[src/rtl/riscv_pkg.sv]
// Shared RISC-V definitions: datapath width and the ALU operation encoding.
package riscv_pkg;

    localparam int XLEN_DEFAULT = 64;

    typedef enum logic [3:0] {
        ALU_ADD  = 4'd0,
        ALU_SUB  = 4'd1,
        ALU_SLL  = 4'd2,
        ALU_SRL  = 4'd3,
        ALU_SRA  = 4'd4,
        ALU_SLT  = 4'd5,
        ALU_SLTU = 4'd6,
        ALU_XOR  = 4'd7,
        ALU_OR   = 4'd8,
        ALU_AND  = 4'd9
    } alu_op_e;

endpackage

[src/rtl/forward_mux.sv]
// Per-source operand forwarding: the younger EX/MEM result wins over MEM/WB,
// and a load in EX/MEM is never forwarded because its data does not exist yet.
module forward_mux #(
    parameter int XLEN = riscv_pkg::XLEN_DEFAULT
) (
    input  logic [4:0]      i_src_addr,
    input  logic [XLEN-1:0] i_reg_data,
    input  logic [4:0]      i_exmem_rd,
    input  logic            i_exmem_reg_write,
    input  logic            i_exmem_is_load,
    input  logic [XLEN-1:0] i_exmem_result,
    input  logic [4:0]      i_memwb_rd,
    input  logic            i_memwb_reg_write,
    input  logic [XLEN-1:0] i_memwb_result,
    output logic [XLEN-1:0] o_data
);

    logic w_exmem_hit;
    logic w_memwb_hit;

    // x0 never matches because both hit terms require a nonzero destination.
    assign w_exmem_hit = i_exmem_reg_write && !i_exmem_is_load &&
                         (i_exmem_rd != 5'd0) && (i_exmem_rd == i_src_addr);
    assign w_memwb_hit = i_memwb_reg_write &&
                         (i_memwb_rd != 5'd0) && (i_memwb_rd == i_src_addr);

    // Priority select of the freshest available value.
    always_comb begin
        o_data = i_reg_data;
        if (w_exmem_hit) begin
            o_data = i_exmem_result;
        end else if (w_memwb_hit) begin
            o_data = i_memwb_result;
        end
    end

endmodule

[src/rtl/ex_operand_stage.sv]
// Single-entry operand stage in front of the ALU: holds one decoded
// instruction, resolves forwarding from held state, stalls on load-use.
module ex_operand_stage #(
    parameter int XLEN = riscv_pkg::XLEN_DEFAULT
) (
    input  logic            clk,
    input  logic            rst_n,
    input  logic            in_valid,
    output logic            in_ready,
    input  logic [XLEN-1:0] rs1_data,
    input  logic [XLEN-1:0] rs2_data,
    input  logic [XLEN-1:0] imm,
    input  logic [4:0]      rs1_addr,
    input  logic [4:0]      rs2_addr,
    input  logic [4:0]      rd_addr,
    input  logic [3:0]      alu_op,
    input  logic            use_imm,
    input  logic            is_word,
    input  logic            reg_write,
    input  logic [4:0]      exmem_rd,
    input  logic            exmem_reg_write,
    input  logic            exmem_is_load,
    input  logic [XLEN-1:0] exmem_result,
    input  logic [4:0]      memwb_rd,
    input  logic            memwb_reg_write,
    input  logic [XLEN-1:0] memwb_result,
    input  logic            flush,
    input  logic            out_ready,
    output logic            out_valid,
    output logic [XLEN-1:0] op_a,
    output logic [XLEN-1:0] op_b,
    output logic [5:0]      shamt,
    output logic [3:0]      out_alu_op,
    output logic [4:0]      out_rd,
    output logic            out_reg_write,
    output logic            out_is_word,
    output logic [15:0]     stall_count
);

    import riscv_pkg::*;

    logic            r_valid;
    logic [XLEN-1:0] r_rs1_data;
    logic [XLEN-1:0] r_rs2_data;
    logic [XLEN-1:0] r_imm;
    logic [4:0]      r_rs1_addr;
    logic [4:0]      r_rs2_addr;
    logic [4:0]      r_rd_addr;
    alu_op_e         r_alu_op;
    logic            r_use_imm;
    logic            r_is_word;
    logic            r_reg_write;
    logic [15:0]     r_stall_count;

    logic            w_hazard;
    logic            w_out_valid;
    logic            w_in_ready;
    logic            w_capture;
    logic            w_drain;
    logic [XLEN-1:0] w_fwd_rs1;
    logic [XLEN-1:0] w_fwd_rs2;
    logic [XLEN-1:0] w_op_b;

    // Load-use: the load result is not ready yet, so the held entry must wait.
    // rs2 only matters when the immediate is not replacing it.
    assign w_hazard = r_valid && exmem_is_load && exmem_reg_write &&
                      (exmem_rd != 5'd0) &&
                      ((exmem_rd == r_rs1_addr) ||
                       ((exmem_rd == r_rs2_addr) && !r_use_imm));

    assign w_out_valid = r_valid && !w_hazard;
    assign w_drain     = w_out_valid && out_ready;
    assign w_in_ready  = !r_valid || w_drain;
    assign w_capture   = in_valid && w_in_ready;

    forward_mux #(.XLEN(XLEN)) u_fwd_rs1 (
        .i_src_addr        (r_rs1_addr),
        .i_reg_data        (r_rs1_data),
        .i_exmem_rd        (exmem_rd),
        .i_exmem_reg_write (exmem_reg_write),
        .i_exmem_is_load   (exmem_is_load),
        .i_exmem_result    (exmem_result),
        .i_memwb_rd        (memwb_rd),
        .i_memwb_reg_write (memwb_reg_write),
        .i_memwb_result    (memwb_result),
        .o_data            (w_fwd_rs1)
    );

    forward_mux #(.XLEN(XLEN)) u_fwd_rs2 (
        .i_src_addr        (r_rs2_addr),
        .i_reg_data        (r_rs2_data),
        .i_exmem_rd        (exmem_rd),
        .i_exmem_reg_write (exmem_reg_write),
        .i_exmem_is_load   (exmem_is_load),
        .i_exmem_result    (exmem_result),
        .i_memwb_rd        (memwb_rd),
        .i_memwb_reg_write (memwb_reg_write),
        .i_memwb_result    (memwb_result),
        .o_data            (w_fwd_rs2)
    );

    assign w_op_b = r_use_imm ? r_imm : w_fwd_rs2;

    // Entry register: flush wins over capture; capture may coincide with drain.
    always_ff @(posedge clk or negedge rst_n) begin
        if (!rst_n) begin
            r_valid     <= 1'b0;
            r_rs1_data  <= '0;
            r_rs2_data  <= '0;
            r_imm       <= '0;
            r_rs1_addr  <= '0;
            r_rs2_addr  <= '0;
            r_rd_addr   <= '0;
            r_alu_op    <= ALU_ADD;
            r_use_imm   <= 1'b0;
            r_is_word   <= 1'b0;
            r_reg_write <= 1'b0;
        end else if (flush) begin
            r_valid <= 1'b0;
        end else if (w_capture) begin
            r_valid     <= 1'b1;
            r_rs1_data  <= rs1_data;
            r_rs2_data  <= rs2_data;
            r_imm       <= imm;
            r_rs1_addr  <= rs1_addr;
            r_rs2_addr  <= rs2_addr;
            r_rd_addr   <= rd_addr;
            r_alu_op    <= alu_op_e'(alu_op);
            r_use_imm   <= use_imm;
            r_is_word   <= is_word;
            r_reg_write <= reg_write;
        end else if (w_drain) begin
            r_valid <= 1'b0;
        end
    end

    // Saturating count of load-use stall cycles.
    always_ff @(posedge clk or negedge rst_n) begin
        if (!rst_n) begin
            r_stall_count <= '0;
        end else if (w_hazard && (r_stall_count != 16'hFFFF)) begin
            r_stall_count <= r_stall_count + 16'd1;
        end
    end

    assign in_ready      = w_in_ready;
    assign out_valid     = w_out_valid;
    assign op_a          = w_fwd_rs1;
    assign op_b          = w_op_b;
    // W-ops shift by at most 31, so bit 5 of the amount is ignored.
    assign shamt         = r_is_word ? {1'b0, w_op_b[4:0]} : w_op_b[5:0];
    assign out_alu_op    = r_alu_op;
    assign out_rd        = r_rd_addr;
    assign out_reg_write = r_reg_write && w_out_valid;
    assign out_is_word   = r_is_word;
    assign stall_count   = r_stall_count;

endmodule

[config.mk]
export PLATFORM = ihp-sg13g2
export DESIGN_NAME = ex_operand_stage
export DESIGN_NICKNAME = d
export VERILOG_FILES = /design/src/rtl/riscv_pkg.sv /design/src/rtl/forward_mux.sv /design/src/rtl/ex_operand_stage.sv
export SDC_FILE = /design/constraint.sdc
export NUM_CORES = 1
export LEC_CHECK = 0
export BUFFER_PORTS_ARGS = -buffer_cell sg13g2_buf_2
export CAP_MARGIN = 20
export CORE_UTILIZATION = 61
export CTS_CLUSTER_SIZE = 8
export DETAILED_ROUTE_END_ITERATION = 10
export GPL_TIMING_DRIVEN = 0
export PLACE_DENSITY = 0.89
export SLEW_MARGIN = 40
export SYNTH_ARGS = -nofsm -noshare
export SYNTH_HDL_FRONTEND = slang
export SYNTH_HIERARCHICAL = 1
export SYNTH_SLANG_ARGS = --single-unit
[constraint.sdc]
create_clock -name clk -period 2.9 [get_ports clk]
set_clock_uncertainty 0.05 [all_clocks]
set_input_delay 0.145 -clock clk [delete_from_list [all_inputs] [get_ports clk]]
set_output_delay 0.145 -clock clk [all_outputs]
set_load 0.02 [all_outputs]
==> results.md, run 1 <==
* Via count at 22710
* Clk Latency, worst-skew pair at 0.30 ns
* Max-fanout violation count at 0
* First-pass GRT wire length at 172600 µm
* Max-cap violation count at 0
* Avg Synthesized Cell Area at 15.45 µm²
* Die H at 271.7 µm
* Clock Tree Buf Depth at 3
* Grt ovf at 0
* Total GRT Usage at 0.2060
* Placed Cells at 2995
* Reg2Reg Setup Slack at 0.46 ns
* Worst VDD drop at 4.980 mV
* Critical path startpoint category: flop
* Slowest Stage Delay on Critical Path at 0.42 ns
* CTS H-tree lvls at 3
* Crit-path leading delay family: buffers and inverters
* RSZ-0062 raised after global routing: no
* TritonCTS clock tree: built
* WP data arrival at 2.60 ns
* Initial antenna violation count at 0
* Critical path class: flop to primary output
* Period utilization at 0.9650
* Final setup vio count at 0
* Hold path depth at 3
* Clk sinks at 231
* Drt first pass iters at 5
* Via density at 7.397
* Starting Density at 0.6173
* Min-delay worst type: input pin to flop
* DR iter-0 viols at 2844
* WP data required at 2.71 ns
* Core ar. at 55350 µm²
* Synth Net Count at 2572
* #FFs+latches synth at 231
* Clock buffers created by TritonCTS at 38
* FF-to-FF End: r_valid$_DFFE_PN0P_
* Hold_sp: imm[2]
* Crit-path cells: xnor2_1 -> nand4_1 -> nor4_1 -> o21ai_1 -> buf_8 -> buf_1 -> buf_8 -> buf_1 -> mux2_1 -> mux2_1 -> nor2b_1 -> buf_2
* Post-route ant nets at 0
* Yosys top cell area share at 0.3313
* Vias in the first global route at 21100
* Area contributors post-synth: dfrbpq_1 (33%), mux2_1 (17%), nand3b_1 (8.0%), a22oi_1 (6.8%), o21ai_1 (5.8%)
* Fraction of layout cells with a size suffix above 1 at 0.2446
* Io pins at 523
* Tightest Pin Transition at 0.7100 ns
* Hpwl dp at 97240 µm
* Final min period at 2.798 ns
* Max Slew Vio Count at 0
* Top cells by count, synth: mux2_1 (314), dfrbpq_1 (231), o21ai_1 (219), a22oi_1 (215)
* Area of the die at 73800 µm²
* Status: finished clean
* Port Buffers at 522
* Root buffer cell: buf_8
* Cell taking the most area after synthesis: dfrbpq_1
* Max transition margin at 0.7168
* Die width at 271.7 µm
* Hold Path End: r_imm[2]$_DFFE_PN0P_
* Final std cells w/o fill at 3070
* Inserted Diodes at 0
* CP max FO at 8
* Synth Instances at 2212
* Simple-gate portion of the synthesized area at 0.2605
* Total Power at 10.98 mW
* Largest net degree at the start of global routing at 9
* Final Hold Fails at 0
* Syn-to-layout area delta at 25.87%
* Fmax at 0.3573 GHz
* Xor and xnor area share after synthesis at 0.01657
* Synth Flop Type: dfrbpq_1
* Layout Nets at 3428
* Seq/Total Area, Yosys at 0.3313
* Slowest-stage cell, CP: buf_1
* R2R depth at 10
* DRC Markers at 0
* Std-Cell Rows at 62
* Count of unique library cells instantiated by Yosys at 31
* Most common cell in the netlist: mux2_1
* PD cells at 255.2 nW/µm²
* Pleak at 1147 nW
* Synthesized cell area at 34170 µm²
* Mux cell area share after synthesis at 0.1715
* Worst path bufs/invs at 5
* GPL Wtd Cong at 0.6229
* Crit end category: primary output
* Compound-Gate Fraction of Synth Area at 0.1284
* Routed WL at 120900 µm
* Clock transition at path regs at 0.03 ns
* Routed len/inst at 39.38 µm
* Tap cells at 0
* Largest family of logic cells by synthesized area: simple AND/OR/NAND/NOR gates
* R2R Path Start: r_valid$_DFFE_PN0P_
* Yosys Warn Count at 5
==> sequential cells by signal (all words and copies together) (netlist names) <==
signal,flops
r_use_imm,1
r_imm,64
out_alu_op,4
r_rs1_data,64
out_is_word,1
r_valid,1
r_rs2_addr,5
stall_count,16
r_rs2_data,64
out_rd,5
r_rs1_addr,5
r_reg_write,1
==> area by class of cell <==
type,instances,area (µm²)
plain buffers,246,3086
repair buffers,816,7171
multi-input cells,1726,19720
clock inverters,1,5.443
flip-flops and latches,231,11320
clock buffers,41,1664
inverters,9,48.99
fillers,2221,12340
==> worst max-delay path by stage <==
| stage | startpoint | to | slack (ns) | cells after the start |
|---|---|---|---|---|
| 2_1_floorplan | r_rs2_addr[0]$_DFFE_PN0P_ | shamt[5] | 1.31 | 9 |
| 3_3_place_gp | rst_n | stall_count[6]$_DFFE_PN0P_ | -0.50 | 1 |
| 3_5_place_dp | r_rs2_addr[3]$_DFFE_PN0P_ | op_b[50] | 0.35 | 11 |
| 4_1_cts | r_rs2_addr[3]$_DFFE_PN0P_ | op_b[50] | 0.01 | 11 |
| 5_1_grt | r_rs2_addr[0]$_DFFE_PN0P_ | shamt[5] | 0.02 | 12 |
| 6_report | r_rs2_addr[0]$_DFFE_PN0P_ | shamt[5] | 0.10 | 12 |
==> stage by stage <==
step           TNS, ns  hold slack (ns)  setup WS [ns]    util  cell area, µm²
2_1_floorplan        0           0.1508          1.308       -           34170
3_3_place_gp    -90.30           0.2317        -0.4972  0.7029           38900
5_1_grt              0        0.0003629        0.01938  0.7770           43010
6_report             0          0.02141         0.1015  0.7770           43010
4_1_cts              0        0.0003950        0.01289  0.7744           42860
3_5_place_dp         0           0.2315         0.3490  0.7371           40800
==> repair_timing <==
item | CTS | global route
endpoints found under the hold margin | 23 | 9
endpoints found under the setup margin | 0 | 49
gates resized for setup | 0 | 1
hold buffers | 24 | 9
setup buffers | 0 | 0
==> metal layers <==
layer | up-vias | global-route usage | routed length, µm
Metal3 | 2170 | 0.3157 | 52500
Metal4 | 87 | 0.03680 | 16050
Metal2 | 10550 | 0.4898 | 51590
Metal5 | - | 0.001977 | 753
Metal1 | 9901 | - | -
==> worst register-to-register path: stages (launching register included) <==
cell	delay, ns
dfrbpq_1	0.19
buf_8	0.08
buf_4	0.11
buf_1	0.27
buf_2	0.18
buf_1	0.32
buf_1	0.23
buf_1	0.26
inv_1	0.10
a221oi_1	0.14
dlygate4sd3_1	0.40
==> power breakdown <==
group	internal (mW)	switching [mW]
logic	1.31	1.51
registers	4.91	0.365
clock network	1.83	1.04
total	8.05	2.92
==> cell families (layout without fill, tap and decap cells) <==
| kind of cell | Yosys count | count (layout) |
|---|---|---|
| AND/OR/NAND/NOR | 926 | 926 |
| AO/OA/AOI/OAI | 439 | 439 |
| multiplexers | 322 | 322 |
| buffers and inverters | 255 | 1113 |
| flip-flops | 231 | 231 |
| XOR/XNOR | 39 | 39 |
==> placed cells by master (no fill, tap or decap), drive strengths merged <==
cell type / instances
buf: 1070
mux2: 322
dfrbpq: 231
o21ai: 219
a22oi: 215
and2: 214
nand3b: 214
nor2: 199
nand3: 195
nor3: 36
nand2: 34
xor2: 33
dlygate4sd3: 33
nor4: 15
inv: 10
xnor2: 6
nand2b: 5
and4: 5
a21o: 3
and3: 3
nand4: 3
or2: 2
nor2b: 1
a21oi: 1
a221oi: 1
Note: power is estimated with default switching activity, not from simulation.
==> inputs of run 2 (changes only) <==
--- a/config.mk
+++ b/config.mk
@@ -7,11 +7,13 @@
 export LEC_CHECK = 0
 export BUFFER_PORTS_ARGS = -buffer_cell sg13g2_buf_2
 export CAP_MARGIN = 20
-export CORE_UTILIZATION = 61
+export CELL_PAD_IN_SITES_DETAIL_PLACEMENT = 2
+export CELL_PAD_IN_SITES_GLOBAL_PLACEMENT = 2
+export CORE_UTILIZATION = 38
 export CTS_CLUSTER_SIZE = 8
 export DETAILED_ROUTE_END_ITERATION = 10
 export GPL_TIMING_DRIVEN = 0
-export PLACE_DENSITY = 0.89
+export PLACE_DENSITY_LB_ADDON = 0.1
 export SLEW_MARGIN = 40
 export SYNTH_ARGS = -nofsm -noshare
 export SYNTH_HDL_FRONTEND = slang
==> results.md, run 2 (synthesis gave the netlist of run 1 again) <==
* Core ar. at 88310 µm²
* Placed inst area at 40800 µm²
* CP max FO at 8
* Clock power share at 0.283
* Grt Metal4 use at 0.006824
* Max Slew Vio Count at 0
* Routed WL at 144500 µm
* Pleak at 3051 nW
* Max-fanout violation count at 0
* Status: finished clean
* Layout Utilization at 0.4864
* Final Cell Area at 42950 µm²
* R2R Path Start: r_valid$_DFFE_PN0P_
* Via count at 21250
* Tap cells at 0
* Starting Density at 0.3869
* Final min period at 2.749 ns
* Total GRT Usage at 0.1623
* TritonCTS clock tree: built
* Routed len/inst at 47.29 µm
* Total Power at 11.39 mW
* First-pass GRT wire length at 201800 µm
* Clock transition at path regs at 0.03 ns
* Initial antenna violation count at 0
* Layout Nets at 3413
* Largest net degree at the start of global routing at 9
* Hpwl dp at 118500 µm
* Grt ovf at 0
* Max-cap violation count at 0
* Register area at 11320 µm²
* Hold_sp: rs2_data[54]
* Commonest cells after routing, fill and taps aside: buf_2 (590), buf_1 (335), mux2_1 (314)
* Largest regs: r_imm x64, r_rs1_data x64, r_rs2_data x64
* WP data required at 2.71 ns
* DR iter-0 viols at 1543
* Hold slack at 0.04779 ns
* Flop pwr share at 0.464
* GR Util Metal2 at 0.3962
* Sw Ratio at 0.2734
* Comb power frac at 0.253
* Fmax at 0.3637 GHz
* Die H at 334.9 µm
* Critical path startpoint category: flop
* Final Hold Fails at 0
* Metal3 GRT Util at 0.2592
* Via density at 6.956
* Reg2Reg Setup Slack at 0.27 ns
* Area of the die at 112100 µm²
* Crit end category: primary output
* R2R depth at 10
* Commonest non-fill, non-tap cell in the layout: buf_2
* Multi-input logic area at 19720 µm²
* PD cells at 265.2 nW/µm²
* Syn-to-layout area delta at 25.71%
* Tightest Pin Transition at 0.6270 ns
* Std-Cell Rows at 78
* Period utilization at 0.9481
* Setup Fix Bufs, Post-CTS at 0
* DRC Markers at 0
* TNS Setup at 0 ns
* Post-route ant nets at 0
* Hold path depth at 3
* Final setup vio count at 0
* FILL cells at 5788
* Internal at 8.272 mW
* Clock buffers created by TritonCTS at 38
* FF-to-FF End: r_valid$_DFFE_PN0P_
* Fraction of layout cells with a size suffix above 1 at 0.2462
* Root buffer cell: buf_16
* Die width at 334.9 µm
* Worst VDD drop at 5.236 mV
* WP data arrival at 2.55 ns
* Clock Tree Buf Depth at 3
* Hold Path End: r_rs2_data[54]$_DFFE_PN0P_
* Most Crowded Layer GR: Metal2
* Drt first pass iters at 5
* Critical path class: flop to primary output
* Io pins at 523
* Switching Power at 3.114 mW
* Max transition margin at 0.7499
* Min-delay worst type: input pin to flop
* RSZ-0062 raised after global routing: no
* Port Buffers at 522
* Vias in the first global route at 22260
* Inserted Diodes at 0
* CTS H-tree lvls at 3
* Clk sinks at 231
* Clk Latency, worst-skew pair at 0.27 ns
* GPL Wtd Cong at 0.5808
run 2: cell types whose count changed in the layout (fill, tap and decap cells not counted), sizes merged:
cell	delta
dlygate4sd3	-16
buf	+1
run 2: how the worst max path moves through the flow:
stage | from | to | cells after the start
after floorplan | r_rs2_addr[0]$_DFFE_PN0P_ | shamt[5] | 9
after global placement | rst_n | stall_count[5]$_DFFE_PN0P_ | 1
after detailed placement | r_rs2_addr[1]$_DFFE_PN0P_ | op_b[35] | 11
after CTS | r_rs2_addr[1]$_DFFE_PN0P_ | op_b[51] | 11
after global routing | r_rs1_addr[3]$_DFFE_PN0P_ | op_a[31] | 10
final | r_rs1_addr[3]$_DFFE_PN0P_ | op_a[31] | 10
run 2: critical path, stage by stage (launching register included):
cell,delay (ns)
dfrbpq_1,0.24
xor2_1,0.13
nor3_1,0.11
and4_1,0.21
buf_8,0.09
buf_1,0.48
buf_8,0.22
buf_1,0.25
mux2_1,0.22
mux2_1,0.19
buf_2,0.13
run 2: metal layers:
layer | vias up | routed length (µm)
Metal5 | - | 0
Metal4 | 0 | 5279
Metal3 | 566 | 65120
Metal2 | 10810 | 74050
Metal1 | 9870 | -
run 2: through the flow:
stage                     setup slack [ns]  cells
after floorplan                      1.308   2212
after global placement             -0.8975   2734
after detailed placement            0.3422   2996
after CTS                         0.003995   3055
after global routing               0.03604   3055
final                               0.1506   3055
run 2: power groups by stage:
stage	clock [mW]	combinational [mW]	sequential (mW)
2_1_floorplan	0	1.60	5.14
3_3_place_gp	0	2.60	5.34
3_5_place_dp	0	2.82	5.30
4_1_cts	3.19	2.85	5.28
5_1_grt	3.32	3.06	5.33
6_report	3.22	2.88	5.29
run 2: what timing repair did:
action,4_1_cts,5_1_grt
hold buffers,17,0
resized for setup,0,2
setup endpoints to repair,0,35
endpoints found under the hold margin,16,0
run 2: layout make-up:
type / count / share of cell area
repair buffers: 801 / 0.1611
clock buffers: 41 / 0.04330
multi-input cells: 1726 / 0.4590
plain buffers: 246 / 0.07186
clock inverters: 1 / 0.0001267
flip-flops and latches: 231 / 0.2635
inverters: 9 / 0.001141
